===== src/rtl/ternary_stim_gen_pkg.sv =====
// Shared types and constants for the ternary stimulus generator: stream modes, FSM states,
// LFSR taps, per-lane seed stride and the seed/step helpers a software replay model mirrors.
package ternary_stim_gen_pkg;

   localparam int D               = 8;
   localparam int FixedPointWidth = 16;

   localparam logic [31:0] StimLfsrTaps   = 32'h8020_0003;
   localparam logic [31:0] StimSeedStride = 32'h9E37_79B9;

   typedef enum logic {
      StimVector  = 1'b0,
      StimTernary = 1'b1
   } stim_mode_e;

   typedef enum logic [1:0] {
      StIdle = 2'd0,
      StRun  = 2'd1,
      StDone = 2'd2
   } stim_state_e;

   // An all-zero Galois LFSR is stuck, so a zero lane seed is replaced by 1.
   function automatic logic [31:0] lane_seed(input logic [31:0] seed, input int unsigned lane);
      logic [31:0] s;
      s = seed ^ (32'(lane) * StimSeedStride);
      return (s == 32'h0) ? 32'h1 : s;
   endfunction

   function automatic logic [31:0] lfsr_step(input logic [31:0] s);
      return (s >> 1) ^ (s[0] ? StimLfsrTaps : 32'h0);
   endfunction

endpackage


===== src/rtl/stim_lfsr_lane.sv =====
// One output lane: 32-bit Galois LFSR, hold register with full flag, and rejection of the -2 code.
// Draws when empty or on a non-final handshake; a full lane never advances while stalled.
module stim_lfsr_lane
   import ternary_stim_gen_pkg::*;
#(
   parameter int          W         = 16,
   parameter logic [31:0] ResetSeed = 32'h1
) (
   input  logic             clk_i,
   input  logic             rst_i,
   input  logic             load_i,
   input  logic [31:0]      seed_i,
   input  logic             run_i,
   input  stim_mode_e       mode_i,
   input  logic             hs_i,
   input  logic             clear_i,
   output logic             full_o,
   output logic [W-1:0]     data_o
);

   logic [31:0]  lfsr_q, lfsr_d;
   logic         full_q, full_d;
   logic [W-1:0] dat_q, dat_d;

   logic         draw;
   logic         rejected;
   logic [W-1:0] draw_val;

   always_comb begin
      draw     = run_i && !clear_i && (!full_q || hs_i);
      rejected = (mode_i == StimTernary) && (lfsr_q[1:0] == 2'b10);
      draw_val = (mode_i == StimTernary) ? {{(W-2){lfsr_q[1]}}, lfsr_q[1:0]} : lfsr_q[W-1:0];

      lfsr_d = lfsr_q;
      full_d = full_q;
      dat_d  = dat_q;
      if (load_i) begin
         lfsr_d = seed_i;
      end else if (clear_i) begin
         full_d = 1'b0;
         dat_d  = '0;
      end else if (draw) begin
         lfsr_d = lfsr_step(lfsr_q);
         if (rejected) begin
            full_d = 1'b0;
         end else begin
            full_d = 1'b1;
            dat_d  = draw_val;
         end
      end
   end

   always_ff @(posedge clk_i or posedge rst_i) begin
      if (rst_i) begin
         lfsr_q <= ResetSeed;
         full_q <= 1'b0;
         dat_q  <= '0;
      end else begin
         lfsr_q <= lfsr_d;
         full_q <= full_d;
         dat_q  <= dat_d;
      end
   end

   assign full_o = full_q;
   assign data_o = dat_q;

endmodule


===== src/rtl/ternary_stim_gen.sv =====
// Seedable random vector/ternary-matrix beat source; first beat one cycle after start (vector mode).
// Beats stall cleanly under !ready_i. TERNARY_STIM_GEN_SIGNATURE_EN builds the stream signature.
module ternary_stim_gen #(
   parameter int          Lanes = 4,
   parameter int          D     = ternary_stim_gen_pkg::D,
   parameter logic [31:0] Seed  = 32'hACE1_2024
) (
   input  logic                                                clk_i,
   input  logic                                                rst_i,
   input  logic                                                start_i,
   input  logic                                                mode_i,
   input  logic                                                load_seed_i,
   input  logic [31:0]                                         seed_i,
   output logic                                                valid_o,
   input  logic                                                ready_i,
   output logic [Lanes*ternary_stim_gen_pkg::FixedPointWidth-1:0] data_o,
   output logic                                                last_o,
   output logic                                                busy_o,
   output logic                                                done_o,
   output logic [31:0]                                         signature_o
);
   import ternary_stim_gen_pkg::*;

   localparam int W    = FixedPointWidth;
   localparam int CntW = $clog2(D*D/Lanes + 1);
   localparam logic [CntW-1:0] VecLast = CntW'(D/Lanes - 1);
   localparam logic [CntW-1:0] MatLast = CntW'(D*D/Lanes - 1);

   stim_state_e     state_q, state_d;
   stim_mode_e      mode_q, mode_d;
   logic [CntW-1:0] cnt_q, cnt_d;

   logic [Lanes-1:0]        full;
   logic [Lanes-1:0][W-1:0] lane_dat;
   logic [CntW-1:0]         last_idx;
   logic                    run, hs, final_hs, seed_load, start_acc;

   always_comb begin
      last_idx  = (mode_q == StimTernary) ? MatLast : VecLast;
      run       = (state_q == StRun);
      valid_o   = run && (&full);
      hs        = valid_o && ready_i;
      final_hs  = hs && (cnt_q == last_idx);
      seed_load = (state_q == StIdle) && load_seed_i;
      start_acc = (state_q == StIdle) && start_i && !load_seed_i;
      last_o    = valid_o && (cnt_q == last_idx);
      busy_o    = (state_q != StIdle);
      done_o    = (state_q == StDone);
   end

   always_comb begin
      state_d = state_q;
      mode_d  = mode_q;
      cnt_d   = cnt_q;
      case (state_q)
         StIdle: begin
            if (start_acc) begin
               mode_d  = stim_mode_e'(mode_i);
               cnt_d   = '0;
               state_d = StRun;
            end
         end
         StRun: begin
            if (final_hs) begin
               state_d = StDone;
            end else if (hs) begin
               cnt_d = cnt_q + CntW'(1);
            end
         end
         StDone:  state_d = StIdle;
         default: state_d = StIdle;
      endcase
   end

   always_ff @(posedge clk_i or posedge rst_i) begin
      if (rst_i) begin
         state_q <= StIdle;
         mode_q  <= StimVector;
         cnt_q   <= '0;
      end else begin
         state_q <= state_d;
         mode_q  <= mode_d;
         cnt_q   <= cnt_d;
      end
   end

   for (genvar k = 0; k < Lanes; k++) begin : g_lane
      stim_lfsr_lane #(
         .W         (W),
         .ResetSeed (lane_seed(Seed, k))
      ) u_lane (
         .clk_i   (clk_i),
         .rst_i   (rst_i),
         .load_i  (seed_load),
         .seed_i  (lane_seed(seed_i, k)),
         .run_i   (run),
         .mode_i  (mode_q),
         .hs_i    (hs),
         .clear_i (final_hs),
         .full_o  (full[k]),
         .data_o  (lane_dat[k])
      );
   end

   assign data_o = lane_dat;

`ifdef TERNARY_STIM_GEN_SIGNATURE_EN
   localparam int NChunk = (Lanes*W + 31) / 32;

   logic [31:0]          sig_q, sig_d;
   logic [31:0]          fold;
   logic [NChunk*32-1:0] dat_pad;

   always_comb begin
      dat_pad = '0;
      dat_pad[Lanes*W-1:0] = data_o;
      fold = '0;
      for (int c = 0; c < NChunk; c++) begin
         fold = fold ^ dat_pad[c*32 +: 32];
      end
      sig_d = sig_q;
      if (start_acc) begin
         sig_d = '0;
      end else if (hs) begin
         sig_d = {sig_q[30:0], sig_q[31]} ^ fold;
      end
   end

   always_ff @(posedge clk_i or posedge rst_i) begin
      if (rst_i) begin
         sig_q <= '0;
      end else begin
         sig_q <= sig_d;
      end
   end

   assign signature_o = sig_q;
`else
   assign signature_o = '0;
`endif

endmodule


===== config.mk =====
export PLATFORM = ihp-sg13g2
export DESIGN_NAME = ternary_stim_gen
export DESIGN_NICKNAME = d
export VERILOG_FILES = /design/src/rtl/ternary_stim_gen_pkg.sv /design/src/rtl/stim_lfsr_lane.sv /design/src/rtl/ternary_stim_gen.sv
export SDC_FILE = /design/constraint.sdc
export NUM_CORES = 1
export LEC_CHECK = 0
export ABC_AREA = 1
export BUFFER_PORTS_ARGS = -buffer_cell sg13g2_buf_1
export CELL_PAD_IN_SITES_DETAIL_PLACEMENT = 1
export CELL_PAD_IN_SITES_GLOBAL_PLACEMENT = 1
export CORE_UTILIZATION = 40
export CTS_CLUSTER_SIZE = 6
export DETAILED_ROUTE_END_ITERATION = 10
export GPL_TIMING_DRIVEN = 0
export PLACE_DENSITY_LB_ADDON = 0.1
export SYNTH_ARGS = -nofsm -noshare
export SYNTH_HDL_FRONTEND = slang
export SYNTH_SLANG_ARGS = --single-unit
export TNS_END_PERCENT = 10

===== constraint.sdc =====
create_clock -name clk_i -period 5.75 [get_ports clk_i]
set_clock_uncertainty 0.1 [all_clocks]
set_input_delay 0.2875 -clock clk_i [delete_from_list [all_inputs] [get_ports clk_i]]
set_output_delay 0.2875 -clock clk_i [all_outputs]
set_load 0.05 [all_outputs]

==> results, run 1 <==
- The run finished with clean final reports.
- The final weighted congestion in routability-driven placement is 0.510.
- The H-tree was split into 3 levels.
- After layout, the design draws a total of 7.81 mW.
- The cell at the root of the clock tree is buf_8.
- The row count is 59.
- The clock latency reported for the late side of the worst-skew pair is 0.31 ns.
- The startpoint of the worst setup timing path is state_q[1].
- TritonCTS built the clock tree.
- The finished cells cover 24200 sq um.
- For this run, the register share of the synthesized area comes to 49.2%.
- The yosys synthesis warning count is 1.
- The endpoint required time on the critical path is 5.83 ns.
- The max-slew headroom at the worst pin is 83.6%.
- Once the clock tree was built, the setup fixing pass inserted 0 buffers.
- For this block, the initial DRC count from the detailed router was 571.
- In this run, CTS created clock tree buffers numbering 43.
- At the worst endpoint, the arrival time is 2.44 ns.
- After detailed routing, the total wire length is 57300 microns.
- Sorting the synthesized cells by area gives the leading types as dfrbpq_1 49%, nand2_1 14%, nand3_1 9.5%.
- Summed over all failing endpoints, the final setup total negative slack is 0 ns.
- The total global routing overflow is 0.
- The worst-case hold slack is 0.0643 ns.
- The HPWL after detailed placement is 46300 microns.
- The maximum net fanout on the critical path is 8.
- In the layout the commonest cells are 398 x nand2_1, 314 x buf_1, 212 x nand3_1, 204 x dfrbpq_1, 126 x o21ai_1.
- Compared with the post-synthesis result, the final layout area differs by 19.1%.
- Hold repair after CTS inserted 0 buffers.
- CTS saw 204 sinks.
- Across the run, the number of max-cap violations was 0.
- The number of antenna repair diodes is 0.
- The final-stage net count is 1778.
- The initial antenna violation count is 0.
- The count of buffers added on input and output ports is 105.
- The analysis attributes to cell leakage a power of 1610 nW.
- In the final layout, the share of cells above drive strength 1 is 10.5%.
- The number of gates resized after CTS was 0.
- The class of the most critical setup path is reg2reg.
- Derived from the worst setup path, the maximum achievable clock frequency is 424 MHz.
- The overall die height is 260 microns.
- The clock-pin transition on the worst setup and hold timing paths is 0.02 ns.
- The startpoint of the worst hold path is mode_i.
- The path class of the lowest-slack min-delay path is in2reg.
- The post-route antenna net violation count is 0.
- In this run the cell area of the synthesized design comes to 20300 sq um.
- Setup repair after global routing left no endpoint under its margin.
- Global routing consumed, over all layers together, 11.0% of the routing resources.
- The first global-routing pass estimated 85400 microns of wire.
- After floorplanning, the core was sized to cover 50100 sq um.
- The starting density of the core is 40.5%.
- The first detailed-routing pass ran for 5 iterations.
- The area of the die is 67700 sq um.
- The number of hold-slack violations in the final timing report is 0.
- In this run the deepest clock path goes through 3 buffers.
- After synthesis, the netlist uses 27 different library cells.
- The final critical-path share of the clock period is 41.0%.
- In the routed design, unresolved DRC markers number 0.
- The most common cell after layout, fill and taps aside is nand2_1.
- The number of setup violations in the final report is 0.
- The I/O pin count is 138.
- The critical path goes through inv_4 -> nand2_2 -> inv_8 -> buf_1 -> nand2_2 -> nor2b_2 -> nand3_1 -> buf_4 -> buf_1 -> nand3_1 -> buf_2 -> nand2_2 -> buf_4 -> buf_1 -> nand2_1 -> nand2_1.
- The final critical path time including I/O delays and setup is 2.36 ns.
- The number of max-fanout violations in the final report is 0.
- The launching point of the worst reg2reg path is state_q[1].
- Dividing the detail-routed via count by the number of cells gives 6.04.
- The area share of the largest cell type after synthesis is 49.2%.
- The worst setup path is launched from a flop.
- The highest cell delay on the worst timing path is 0.20 ns.
- The average wire per standard cell is 32.8 microns.
- In this run the cell area measured after placement is 22100 sq um.
- The maximum number of pins on one net before global-route repair is 9.
- The via total after detailed routing is 10500.
- The critical path's slowest cell is buf_1.
- The total power density per cell area is 323 nW/um^2.
- The average size of a mapped cell is 14.1 sq um.
- The total count of max-transition violations in the final report is 0.
- The register-to-register path setup slack is 3.39 ns.
- The synthesized design spends more area on one cell type than any other, namely dfrbpq_1.
- In this run, synthesis produced a sequential element count of 204.
- The number of global-route vias before repair was 11300.
- Synthesis produced a netlist whose cell count is 1440.
- STA classifies the critical path endpoint as a flop.
- For the pin with the worst max-slew slack, the measured transition is 0.411 ns.
- VDD sags by at most 18000 uV.
- The tapcell count is 0.
- The die is 260 microns wide.
-- worst max-delay path, delay by kind of cell, from the launching register on --
family                 cells  cell delay, ns
buffers and inverters      8            1.02
AND/OR/NAND/NOR            8            0.90
flip-flops                 1            0.19
-- stage by stage --
step,utilization [%],cells,worst slack [ns]
global route,48.3,1744,3.25
finish,48.3,1744,3.39
detailed placement,44.2,1695,3.44
global placement,42.5,1576,0.0485
floorplan,-,1471,1.70
CTS,48.3,1744,3.45
-- cell type report --
cell class                      instances  area, sq um
Buffer                                129         1160
Fill cell                            3548        25900
Timing Repair Buffer                  224         1630
Clock buffer                           49         2030
Tie cell                               32          232
Inverter                              100          562
Sequential cell                       204         9990
Multi-Input combinational cell       1006         8570
-- cells by family (layout without fill, tap and decap cells) --
group	count (synthesis)	in the layout	share of synthesized area (%)
and+or+nand+nor	801	801	32.5
buffers and inverters	229	502	8.49
DFF	204	204	49.2
AOI/OAI and AO/OA	187	187	8.36
xor gates and xnor gates	15	15	1.07
muxes	3	3	0.268
other	1	32	0.0358
-- power breakdown --
part | internal [mW] | total [mW] | switching (mW)
Clock | 1.12 | 1.63 | 0.508
Combinational | 1.01 | 3.00 | 1.99
Sequential | 2.92 | 3.18 | 0.260
-- flip-flops by register name (all words and copies together), names as in the netlist --
signal	cells
g_lane.u_lane.lfsr_q	128
g_lane.u_lane.full_o	4
g_lane.u_lane.data_o	64
mode_q	1
cnt_q	5
state_q	2
-- layer usage --
layer | track usage [%] | share of wire (%) | up-vias | routed length [microns]
Metal5 | 0 | 0 | - | 0
Metal4 | 0.412 | 3.0 | 0 | 1740
Metal3 | 18.0 | 46 | 176 | 26400
Metal2 | 26.4 | 51 | 5020 | 29100
Metal1 | - | - | 5338 | -
-- Yosys cell counts --
master	n
nor3_2	1
nor2b_1	8
o21ai_1	126
tielo	1
nand4_1	4
nor2_2	1
nor2_1	72
nand3_1	212
a21oi_1	61
inv_4	1
mux2_1	3
xor2_1	5
xnor2_1	10
inv_8	1
or2_1	1
buf_4	7
nor3_1	8
nor2b_2	1
nand2_1	398
buf_2	24
nand2_2	90
dfrbpq_1	204
nand2b_1	3
buf_8	8
inv_1	98
nand3b_1	2
buf_1	90
-- final timing paths --
path | to | cells after the start
hold reg to reg | g_lane[2].u_lane.data_o[8] | 2
setup reg to reg | g_lane[2].u_lane.lfsr_q[11] | 16
setup / recovery | g_lane[2].u_lane.lfsr_q[11] | 16
hold / removal | mode_q | 3
min in group asynchronous | g_lane[1].u_lane.lfsr_q[8] | 4
max in group asynchronous | g_lane[2].u_lane.data_o[8] | 6
Power figures use the tool's default switching activity.
==> run 2, diff against run 1 <==
clock period = 2.1 ns   (was 5.75 ns; I/O delays follow)
==> results, run 2 (synthesized netlist as in run 1, its figures left out) <==
- The number of setup violations in the final report is 0.
- The maximum number of buffers from clock root to sink is 3.
- The endpoint required time on the critical path is 2.19 ns.
- The register with the most flip-flops in the layout has 128 of them.
- The register name with the most flops is g_lane.u_lane.lfsr_q.
- Counting the fill cells in the layout gives 3578.
- Adding up every negative setup slack in the final design gives 0 ns.
- The post-layout utilization of the core is 48.6%.
- Signal routing reaches up to Metal5.
- The pre-antenna-repair detailed-routing pass consisted of 8 iterations.
- The floorplan has 59 rows.
- The first global-routing pass estimated 85300 microns of wire.
- The clock tree synthesis step divided the H-tree into 3 levels.
- Global routing used 11.0% of the available tracks across all layers.
- The maximum VDD drop is 33700 uV.
- The capture point of the worst path is g_lane[2].u_lane.lfsr_q[21].
- The final weighted congestion in routability-driven placement is 0.514.
- The tool flagged a number of max-cap violations equal to 0.
- The transition time of the tightest slew-check pin is 0.408 ns.
- The leakage power of the design is 1590 nW.
- The total count of max-transition violations in the final report was 0.
- The wire-length estimate of the detail-placed layout is 46000 microns.
- Input and output buffers added on the ports amount to 105.
- Leaving out fill and tap cells, the most frequent cells in the layout are 398 x nand2_1, 296 x buf_1, 212 x nand3_1, 204 x dfrbpq_1, 126 x o21ai_1.
- The starting density of the core is 40.5%.
- From bottom edge to top edge, the die measures 260 microns.
- On the final layout, the worst hold slack is 0.0518 ns.
- The fraction of layout instances using a drive strength above 1 is 11.8%.
- The sum of routed wire length over all layers is 57200 microns.
- The flip-flop and latch area is 9990 sq um.
- Measured in cells, the most critical reg-to-reg path has a length of 16.
- In this run the power density over the cells is 883 nW/um^2.
- The final critical-path share of the clock period is 93.7%.
- The overall die width is 260 microns.
- The Metal4 wirelength from detailed routing is 1930 microns.
- The kind of start point of the critical path is a flop.
- In the final design database the tool counted 1787 nets.
- The final critical path time including I/O delays and setup is 1.97 ns.
- The via total after detailed routing is 10700.
- The class of the most critical setup path is reg2reg.
- The number of hold-slack violations in the final timing report is 0.
- The count of nets left with antenna violations once routing finished came out at 0.
- The endpoint of the worst register-to-register path is g_lane[2].u_lane.lfsr_q[21].
- The flow ran to the end, and the final reports show no timing, DRC or antenna violations.
- Derived from the worst setup path, the maximum achievable clock frequency is 508 MHz.
- The placeable core region is 50100 sq um.
- Data arrives at the worst endpoint at 2.06 ns.
- In the routed layout, each cell is associated on average with a via count of 6.09.
- The most common cell after layout, fill and taps aside is nand2_1.
- During I/O placement, the number of pins put on the boundary was 138.
- The number of max-fanout violations in the final report was 0.
- The later pin in the worst-skew pair is clocked with a latency of 0.31 ns.
- The worst pin sits at a relative slew slack of 83.7%.
- The startpoint of the worst setup timing path is state_q[1].
- The cell at the root of the clock tree is buf_8.
- The detailed router finished its first iteration with 572 violations.
- Wire segments on Metal3 add up to 26400 microns in the final route.
- In this run the worst path has a maximum fanout of 8.
- The path class of the lowest-slack min-delay path is in2reg.
- In this run the most critical hold path is launched from seed_i[5].
- The repair_antennas step left the layout with diodes totalling 0.
- STA classifies the critical path endpoint as a flop.
- Entering global routing, the biggest net connects 9 pins.
- The tapcell count is 0.
- The number of global-route vias before repair was 11300.
- The DRC violation count after routing is 0.
- The routed length on Metal2 is 28900 microns.
- The launching point of the worst reg2reg path is state_q[1].
- For this design, the sink count on the clock tree is 204.
- The initial antenna violation count is 0.
- From synthesis to final layout, the design area changed by 19.9%.
- In this run the register-to-register setup slack is 0.13 ns.
- The area used by multi-input combinational logic is 8570 sq um.
- The TritonCTS clock tree is done.
- The clock-pin transition on the worst setup and hold timing paths is 0.02 ns.
- The average wire per standard cell is 32.6 microns.
- The area of the die is 67700 sq um.
- Clock tree synthesis inserted a total of 43 buffers.
- After global routing the overflow that remains totals 0.
run 2: how the worst min path moves through the flow:
stage                                  end  slack [ns]  cells past startpoint
2_1_floorplan                       mode_q        0.12                      2
3_3_place_gp   g_lane[3].u_lane.data_o[11]        0.17                      2
3_5_place_dp    g_lane[2].u_lane.data_o[4]        0.18                      2
4_1_cts        g_lane[0].u_lane.lfsr_q[13]        0.02                      4
5_1_grt         g_lane[0].u_lane.lfsr_q[5]        0.05                      4
6_report        g_lane[0].u_lane.lfsr_q[5]        0.05                      4
run 2: area by class of cell:
type	count	share of cell area, %
Timing Repair Buffer	233	7.30
Buffer	129	4.79
Sequential cell	204	41.1
Inverter	100	2.33
Clock buffer	49	8.33
Tie cell	32	0.954
Multi-Input combinational cell	1006	35.2
run 2: critical path, cell delays in order, from the launching register on:
cell      delay (ns)
dfrbpq_1        0.19
inv_4           0.03
nand2_2         0.10
inv_8           0.04
buf_2           0.14
nand2_2         0.11
nor2b_2         0.06
nand3_1         0.12
buf_4           0.12
buf_2           0.13
nand3_1         0.06
buf_4           0.13
nand2_2         0.12
buf_4           0.11
buf_1           0.15
nand2_1         0.07
nand2_1         0.05
run 2: where the power goes:
| part | switching, mW | total [mW] | internal [mW] |
|---|---|---|---|
| combinational | 5.49 | 8.32 | 2.84 |
| sequential | 0.710 | 8.72 | 8.01 |
| clock | 1.38 | 4.44 | 3.06 |
| total | 7.58 | 21.5 | 13.9 |
run 2: through the flow:
step	cells	setup WS [ns]	area, sq um	total power [mW]
final	1753	0.133	24300	21.5
after global routing	1753	-0.000564	24300	22.7
after CTS	1749	0.0180	24300	21.5
after detailed placement	1694	-0.196	22100	17.0
after global placement	1576	0.142	21300	16.3
after floorplan	1471	0.508	20500	14.3
run 2: what timing repair did:
action,CTS,global route
resized for setup,4,19
setup endpoints to repair,102,126
gates cloned,0,0
pin swaps,0,2
hold buffers,5,0
setup buffers,1,4
endpoints found under the hold margin,4,0
run 2: metal layers:
layer	global-route usage (%)	up-vias
Metal2	26.8	5060
Metal1	-	5368
Metal3	18.0	245
Metal5	0	-
Metal4	0.0888	5
